## src/rtl/regfile_write_arbiter_if.sv

```systemverilog
// Bundles the two writeback requesters, the register-file write port and the
// arbiter status outputs between the requester side (master) and the arbiter (slave).
interface regfile_write_arbiter_if #(
   parameter int DATA_W = 16,
   parameter int ADDR_W = 3,
   parameter int CNT_W  = 8
);
   logic              hold;
   logic              req0_valid;
   logic [ADDR_W-1:0] req0_addr;
   logic [DATA_W-1:0] req0_data;
   logic              req0_ready;
   logic              req1_valid;
   logic [ADDR_W-1:0] req1_addr;
   logic [DATA_W-1:0] req1_data;
   logic              req1_ready;
   logic [ADDR_W-1:0] rf_rd;
   logic [DATA_W-1:0] rf_wd;
   logic              rf_we;
   logic              last_grant;
   logic [CNT_W-1:0]  conflict_cnt;

   modport master (
      output hold, req0_valid, req0_addr, req0_data, req1_valid, req1_addr, req1_data,
      input  req0_ready, req1_ready, rf_rd, rf_wd, rf_we, last_grant, conflict_cnt
   );

   modport slave (
      input  hold, req0_valid, req0_addr, req0_data, req1_valid, req1_addr, req1_data,
      output req0_ready, req1_ready, rf_rd, rf_wd, rf_we, last_grant, conflict_cnt
   );
endinterface

```

## src/rtl/regfile_write_arbiter.sv

```systemverilog
// Round-robin arbiter sharing the register file write port between the ALU and
// load writeback paths; registered RD/WD/we, r0 write suppression, conflict counter.
module regfile_write_arbiter #(
   parameter int DATA_W = 16,
   parameter int ADDR_W = 3,
   parameter int CNT_W  = 8
) (
   input logic                   clk,
   input logic                   reset,
   regfile_write_arbiter_if.slave bus
);
   localparam logic [CNT_W-1:0] CNT_MAX = {CNT_W{1'b1}};

   logic              grant0, grant1, grant_any, contested;
   logic [ADDR_W-1:0] sel_addr;
   logic [DATA_W-1:0] sel_data;

   logic [ADDR_W-1:0] rd_q;
   logic [DATA_W-1:0] wd_q;
   logic              we_q;
   logic              last_q;
   logic [CNT_W-1:0]  cnt_q;

   // last_q==1 means req1 won last, so req0 wins a contest; readies are forced low in reset
   always_comb begin
      contested = bus.req0_valid && bus.req1_valid && !bus.hold;
      grant0    = 1'b0;
      grant1    = 1'b0;
      if (!reset && !bus.hold) begin
         if (bus.req0_valid && bus.req1_valid) begin
            grant0 = last_q;
            grant1 = !last_q;
         end else begin
            grant0 = bus.req0_valid;
            grant1 = bus.req1_valid;
         end
      end
      grant_any = grant0 || grant1;
      sel_addr  = grant1 ? bus.req1_addr : bus.req0_addr;
      sel_data  = grant1 ? bus.req1_data : bus.req0_data;
   end

   always_ff @(posedge clk or posedge reset) begin
      if (reset) begin
         rd_q   <= '0;
         wd_q   <= '0;
         we_q   <= 1'b0;
         last_q <= 1'b1;
         cnt_q  <= '0;
      end else begin
         we_q <= 1'b0;
         if (grant_any) begin
            rd_q   <= sel_addr;
            wd_q   <= sel_data;
            // register 0 is hardwired; the handshake still completes
            we_q   <= (sel_addr != '0);
            last_q <= grant1;
         end
         if (contested && cnt_q != CNT_MAX)
            cnt_q <= cnt_q + 1'b1;
      end
   end

   assign bus.req0_ready   = grant0;
   assign bus.req1_ready   = grant1;
   assign bus.rf_rd        = rd_q;
   assign bus.rf_wd        = wd_q;
   assign bus.rf_we        = we_q;
   assign bus.last_grant   = last_q;
   assign bus.conflict_cnt = cnt_q;
endmodule
```

## src/flat_wrapper.sv

```systemverilog
// flat-port wrapper written by rule: the top's interface ports become plain ports
module regfile_write_arbiter_flat 
#(
   parameter int DATA_W = 16,
   parameter int ADDR_W = 3,
   parameter int CNT_W  = 8
)
  (clk, reset, bus_hold, bus_req0_valid, bus_req0_addr, bus_req0_data, bus_req1_valid, bus_req1_addr, bus_req1_data, bus_req0_ready, bus_req1_ready, bus_rf_rd, bus_rf_wd, bus_rf_we, bus_last_grant, bus_conflict_cnt);
  regfile_write_arbiter_if #(.DATA_W(DATA_W), .ADDR_W(ADDR_W), .CNT_W(CNT_W)) bus_i ();
  input logic clk;
  input logic reset;
  input wire logic [$bits(bus_i.hold)-1:0] bus_hold;
  input wire logic [$bits(bus_i.req0_valid)-1:0] bus_req0_valid;
  input wire logic [$bits(bus_i.req0_addr)-1:0] bus_req0_addr;
  input wire logic [$bits(bus_i.req0_data)-1:0] bus_req0_data;
  input wire logic [$bits(bus_i.req1_valid)-1:0] bus_req1_valid;
  input wire logic [$bits(bus_i.req1_addr)-1:0] bus_req1_addr;
  input wire logic [$bits(bus_i.req1_data)-1:0] bus_req1_data;
  output wire logic [$bits(bus_i.req0_ready)-1:0] bus_req0_ready;
  output wire logic [$bits(bus_i.req1_ready)-1:0] bus_req1_ready;
  output wire logic [$bits(bus_i.rf_rd)-1:0] bus_rf_rd;
  output wire logic [$bits(bus_i.rf_wd)-1:0] bus_rf_wd;
  output wire logic [$bits(bus_i.rf_we)-1:0] bus_rf_we;
  output wire logic [$bits(bus_i.last_grant)-1:0] bus_last_grant;
  output wire logic [$bits(bus_i.conflict_cnt)-1:0] bus_conflict_cnt;
  assign bus_i.hold = bus_hold;
  assign bus_i.req0_valid = bus_req0_valid;
  assign bus_i.req0_addr = bus_req0_addr;
  assign bus_i.req0_data = bus_req0_data;
  assign bus_i.req1_valid = bus_req1_valid;
  assign bus_i.req1_addr = bus_req1_addr;
  assign bus_i.req1_data = bus_req1_data;
  assign bus_req0_ready = bus_i.req0_ready;
  assign bus_req1_ready = bus_i.req1_ready;
  assign bus_rf_rd = bus_i.rf_rd;
  assign bus_rf_wd = bus_i.rf_wd;
  assign bus_rf_we = bus_i.rf_we;
  assign bus_last_grant = bus_i.last_grant;
  assign bus_conflict_cnt = bus_i.conflict_cnt;
  regfile_write_arbiter #(.DATA_W(DATA_W), .ADDR_W(ADDR_W), .CNT_W(CNT_W)) u_core (.clk(clk), .reset(reset), .bus(bus_i));
endmodule
```

## config.mk

```make
export PLATFORM = asap7
export DESIGN_NAME = regfile_write_arbiter_flat
export DESIGN_NICKNAME = d
export VERILOG_FILES = /design/src/rtl/regfile_write_arbiter_if.sv /design/src/rtl/regfile_write_arbiter.sv /design/src/flat_wrapper.sv
export SDC_FILE = /design/constraint.sdc
export NUM_CORES = 1
export LEC_CHECK = 0
export BUFFER_PORTS_ARGS = -buffer_cell BUFx3_ASAP7_75t_R
export CAP_MARGIN = 20
export CORE_ASPECT_RATIO = 1.25
export CORE_UTILIZATION = 30
export CORNER = BC
export CTS_CLUSTER_DIAMETER = 50
export DETAILED_ROUTE_END_ITERATION = 6
export HOLD_SLACK_MARGIN = 5.0
export PLACE_DENSITY = 0.64
export SLEW_MARGIN = 10
export SYNTH_ARGS = -nofsm -noshare
export SYNTH_HDL_FRONTEND = slang
export SYNTH_SLANG_ARGS = --single-unit
```

## constraint.sdc

```tcl
# times in ps, capacitances in fF
create_clock -name clk -period 150 [get_ports clk]
set_input_delay 30 -clock clk [delete_from_list [all_inputs] [get_ports clk]]
set_output_delay 30 -clock clk [all_outputs]
set_load 3 [all_outputs]
```

==> reports/summary.txt, run 1 <==
Post-synthesis sequential area ratio: 46.7%
Failing checks: negative setup slack
CTS Buf Count: 5
M3 layer wire length in the routed design: 280 µm
Crit path kind: register to output pin
Final WL: 581 µm
# diodes: 0
Fraction of synthesis flops using an asynchronous set or reset pin: 100%
Via Count: 2,069
Final Hold Fails: 0
CTS tree: built
Cells after Synth: 162
Crit-path leading delay family: flip-flops
Slew Limit Headroom: 76.1%
Starting Density: 30.7%
Worst path slowest cell: DFFASRHQNx1
Wirelength per Cell: 1.46 µm
Final setup violation count: 30
Unrepaired setup endpoints after global routing: yes
Drt via density: 5.19
Pre-CTS setup slack: -3.83 ps
GRT Util Overall: 6.29%
Final period util: 122%
Yosys warns: 1
Synthesized flop and latch total: 29
Remaining DRCs: 0
Number of I/O port buffers: 73
Crit-path max FO: 3
Core area: 76.6 µm²
Crit path largest cell delay: 49 ps
Mapped Avg Cell Area: 0.145 µm²
CTS H-Tree Depth: 2
Io pins: 74
Clock sinks: 29
Post-Syn Area: 23.6 µm²
Worst-skew pair later-pin latency: 37 ps
Clock Path Buffers: 2
Leakage: 25.5 nW
Worst hold margin: 6.58 ps
Highest clock rate: 5480 MHz
Power Total: 1.37 mW
Element type at the critical path start: register
WP data required: 120 ps
Largest net degree at the start of global routing: 20
Status: complete, but fails checks
Root Driver: BUFx2
Total gr overflow: 0
Final Critical Period: 183 ps
Commonest cells after routing, fill and taps aside: BUFx3, DFFASRHQNx1, TIEHIx1, BUFx2, INVx1
Worst Tran Pin Value: 76.5 ps
Final ANT Viol Nets: 0
Top_reg_cell synth: DFFASRHQNx1
Top post-synthesis cells by area: DFFASRHQNx1, OA22x2, NOR2x1
Global-route wire length before repair: 929 µm
Fin Setup TNS: -397 ps
Initial DRC count: 26
Most common cell after layout, fill and taps aside: BUFx3
Layout Utilization: 53.5%
Worst VDD drop: 7290 µV
Max-cap viol count: 0
Reg-to-reg slack, setup: -21 ps
Drt first pass iters: 2
Cell Pwr Density: 33,500 nW/µm²
Wire length on M4: 59 µm
Setup Skew: 3.04 ps
Die height: 11.9 µm
M2 wire length: 200 µm
Arrival time worst endpoint: 153 ps
Bufs and invs on worst path: 4
Share of the synthesized area in the top cell type: 46.7%
Detailed-placement wirelength estimate: 427 µm
Setup crit end kind: output pin
Reg clk slew, reported paths: 21 ps
GPL Wtd Cong: 0.507
# fillers: 417
Worst hold path class: input port to asynchronous set/reset pin
Share of cells above drive strength 1: 58.7%
Slack of the critical path: -32.6 ps
Area delta synth->final: 74.0%
Die area: 118 µm²
Max Transition Viols Final: 0
Area leader, netlist: DFFASRHQNx1
Unique cell type count in the Yosys netlist: 29
Worst path cell trace: INVx2 > AO211x2 > INVx2 > BUFx6f > BUFx6f
Vias in the first global route: 2,150
DIE WIDTH: 9.93 µm
Final-stage net count: 369
Rows: 36
[state kept, by name, summed over array words and instances, names as in the netlist]
| register | cells |
|---|---|
| u_core.bus.rf_wd | 16 |
| u_core.bus.conflict_cnt | 8 |
| u_core.bus.last_grant | 1 |
| u_core.bus.rf_rd | 3 |
| u_core.bus.rf_we | 1 |
[metal layers]
| metal | part of all wire (%) | global-route usage, % | vias to the layer above |
|---|---|---|---|
| M3 | 48 | 13.1 | 115 |
| M5 | 6.9 | 2.80 | 0 |
| M7 | 0 | 0 | - |
| M6 | 0 | 0 | 0 |
| M2 | 34 | 11.7 | 1082 |
| M1 | - | - | 827 |
| M4 | 10 | 3.20 | 45 |
[worst paths after layout]
kind                                                 start                    endpoint  depth (start not counted)
min in group clk                          bus_req0_addr[0]         u_core.bus.rf_rd[0]                          3
worst min register to register  u_core.bus.conflict_cnt[4]  u_core.bus.conflict_cnt[4]                          2
worst max register to register       u_core.bus.last_grant         u_core.bus.rf_rd[1]                          7
max in group asynchronous                            reset  u_core.bus.conflict_cnt[4]                          3
worst max-delay path                 u_core.bus.last_grant              bus_req1_ready                          5
worst min-delay path                                 reset  u_core.bus.conflict_cnt[2]                          2
[cells by family after synthesis]
group	count (synthesis)	synth area share [%]
buffers and inverters	42	11.3
and+or+nand+nor	41	16.3
other	1	0.186
xor gates and xnor gates	4	2.78
AOI/OAI and AO/OA	45	22.8
DFF	29	46.7
[layout make-up]
cell class	count	area (µm²)	share of cell area (%)
inverter	33	1.63	3.98
multi-input combinational	90	10.3	25.0
tie	29	1.27	3.09
tap	72	2.10	5.12
timing repair buffer	138	13.8	33.7
sequential	29	11.0	26.8
clock buffer	8	0.904	2.20
[per-stage QoR]
step           instance area (µm²)  cells
4_1_cts                       39.9    394
2_1_floorplan                 25.3    190
3_3_place_gp                  35.1    352
5_1_grt                       41.0    399
6_report                      41.0    399
3_5_place_dp                  35.1    352
[power breakdown]
group          total (mW)  internal [mW]  switching, mW
Clock               0.247          0.143          0.105
Sequential          0.440          0.376         0.0636
Combinational       0.687          0.407          0.280
[Yosys cell counts (all sizes together), types with 2 or more instances]
master	instances
AO21	18
AND3	2
OA22	18
XNOR2	4
BUF	9
OR4	5
NOR2	22
OA21	2
OR3	5
INV	33
OR2	2
NAND2	2
DFFASRHQN	29
OAI21	3
[repair_timing]
| action | 4_1_cts | 5_1_grt |
|---|---|---|
| gates resized for setup | 36 | 18 |
| hold buffers | 18 | 1 |
| endpoints found under the hold margin | 18 | 1 |
| pin swaps | 22 | 11 |
| endpoints found under the setup margin | 32 | 37 |
| setup buffers | 15 | 9 |
| gates cloned | 2 | 0 |
Power figures use the tool's default switching activity.
==> run 2, diff against run 1 <==
- CORE_UTILIZATION: 30 -> 35
- PLACE_DENSITY: 0.64 -> 0.71
==> run 2 against run 1 <==
- the run still ends with negative setup slack unresolved
- critical endpoint unchanged
- critical path type unchanged
- combinational power rose by 0.7%
- sequential share of layout area is 0.27 points higher
- register-to-register slack got worse by 5 ps
- largest cell class unchanged
- clock power about the same
==> reports/summary.txt, run 2 (synthesis gave the netlist of run 1 again) <==
Clock Path Buffers: 2 (unchanged)
Number of I/O port buffers: 73 (unchanged)
Max reg flops: 16 (unchanged)
Root Driver: BUFx2
Wire length on M4: 52 µm (-12%)
Io pins: 74 (unchanged)
Initial DRC count: 10 (-62%)
Unrepaired setup endpoints after global routing: yes
Fin Setup TNS: -528 ps (-132 ps)
Final Hold Fails: 0 (unchanged)
Cells after DPL: 344 (-2.3%)
M3 layer wire length in the routed design: 300 µm (+7.1%)
Highest clock rate: 5620 MHz (+2.7%)
Layout Utilization: 62.5% (+9.0 points)
Area after DPL: 34.9 µm² (-0.50%)
Final ANT Viol Nets: 0 (unchanged)
Final WL: 578 µm (-0.52%)
Max-cap viol count: 0 (unchanged)
Detailed-placement wirelength estimate: 427 µm (about the same)
Final setup violation count: 28 (-6.7%)
GPL Wtd Cong: 0.527 (+4.0%)
Core area: 65.0 µm² (-15%)
Remaining DRCs: 0 (unchanged)
Worst Tran Pin Value: 62.2 ps (-14.3 ps)
Non-filler cells, final: 390 (-2.3%)
Die height: 11.2 µm (-6.2%)
Global-route wire length before repair: 935 µm (+0.65%)
# fillers: 351 (-16%)
Crit path kind: register to output pin
M2 wire length: 185 µm (-7.5%)
Arrival time worst endpoint: 148 ps (-5 ps)
Worst path cell trace: INVx2 > AO211x2 > INVx2 > BUFx6f > BUFx6f
Drt via density: 5.32 (+2.5%)
Rows: 33 (-8.3%)
Failing checks: negative setup slack
Storage cell area: 11.0 µm² (unchanged)
Share of cells above drive strength 1: 58.3% (-0.38 points)
Crit-path max FO: 2 (-1)
Final-stage net count: 366 (-0.81%)
Drt first pass iters: 4 (+2)
Multi-input gate area: 10.3 µm² (unchanged)
Largest net degree at the start of global routing: 22 (+10%)
# diodes: 0 (unchanged)
Setup Skew: 2.87 ps (-0.171 ps)
Worst VDD drop: 6890 µV (-5.4%)
Crit path largest cell delay: 48 ps (about the same)
Total gr overflow: 0 (unchanged)
Via Count: 2,073 (+0.19%)
Max Transition Viols Final: 0 (unchanged)
Slack of the critical path: -27.8 ps (+4.75 ps)
GRT Util Overall: 6.98% (+0.69 points)
Setup crit end kind: output pin
Crit-path leading delay family: flip-flops
Final period util: 119% (-3.2 points)
Bufs and invs on worst path: 4 (unchanged)
WP data required: 120 ps (about the same)
Commonest cells after routing, fill and taps aside: BUFx3, DFFASRHQNx1, TIEHIx1, BUFx2, INVx1
Cell Pwr Density: 33,900 nW/µm² (+1.3%)
Slew Limit Headroom: 80.6% (+4.5 points)
CTS tree: built
Clock sinks: 29 (unchanged)
Vias in the first global route: 2,132 (-0.84%)
CTS Buf Count: 5 (unchanged)
Worst path slowest cell: DFFASRHQNx1
Die area: 104 µm² (-12%)
Worst hold path class: input port to register
CTS H-Tree Depth: 2 (unchanged)
Starting Density: 36.3% (+5.5 points)
Most common cell after layout, fill and taps aside: BUFx3
Final Critical Period: 178 ps (-4.75 ps)
Worst-skew pair later-pin latency: 36 ps (about the same)
Area delta synth->final: 72.3%
Worst hold margin: 14.2 ps (+7.63 ps)
Finished Cell Area: 40.6 µm² (-1.0%)
Element type at the critical path start: register
Wirelength per Cell: 1.48 µm (+1.8%)
Status: complete, but fails checks
Reg clk slew, reported paths: 22 ps (about the same)
Leakage: 25.1 nW (-1.7%)
DIE WIDTH: 9.34 µm (-5.9%)
==> run 2: cell types whose count changed in the layout (fill, tap and decap cells not counted), sizes merged <==
cell	delta
BUF	-3
==> run 2: power by group <==
group	switching (mW)	internal (mW)
clock network	0.102	0.143
logic	0.281	0.412
registers	0.0646	0.376
==> run 2: worst min-delay path, stage by stage <==
cell	delay [ps]
BUFx3	10
AND3x1	10
AO221x1	14
==> run 2: final timing paths <==
path | from | end | slack (ps) | cells past startpoint
min in group asynchronous | reset | u_core.bus.rf_wd[3] | 16 | 3
max in group asynchronous | reset | u_core.bus.rf_wd[15] | 82 | 4
max | u_core.bus.last_grant | bus_req1_ready | -28 | 5
min | bus_req0_addr[0] | u_core.bus.rf_rd[0] | 14 | 3
min reg2reg | u_core.bus.conflict_cnt[4] | u_core.bus.conflict_cnt[4] | 48 | 2
max reg2reg | u_core.bus.last_grant | u_core.bus.rf_wd[15] | -26 | 7
==> run 2: repair_timing <==
item | 4_1_cts | 5_1_grt
endpoints found under the hold margin | 24 | 2
gates cloned | 3 | 0
setup buffers | 11 | 5
hold buffers | 18 | 2
pin swaps | 29 | 16
endpoints found under the setup margin | 31 | 36
gates resized for setup | 30 | 10
==> run 2: through the flow <==
step / power [mW] / worst slack [ps]
floorplan: 0.787 / -5.97
global placement: 1.02 / -1.73
detailed placement: 1.02 / -4.08
CTS: 1.35 / -28.3
global route: 1.42 / -33.1
finish: 1.38 / -27.8
==> run 2: layer usage <==
metal	track usage [%]	vias up	part of all wire [%]
M1	-	821	-
M2	12.2	1069	32
M3	15.9	134	52
M4	2.74	49	9.0
M5	3.07	0	6.7
M6	0	0	0
M7	0	-	0
==> run 2: cell type report <==
cell class	count	share of cell area, %
Multi-Input combinational cell	90	25.3
Tie cell	29	3.13
Sequential cell	29	27.1
Timing Repair Buffer	135	33.5
Tap cell	66	4.74
Inverter	33	3.99
Clock buffer	8	2.23
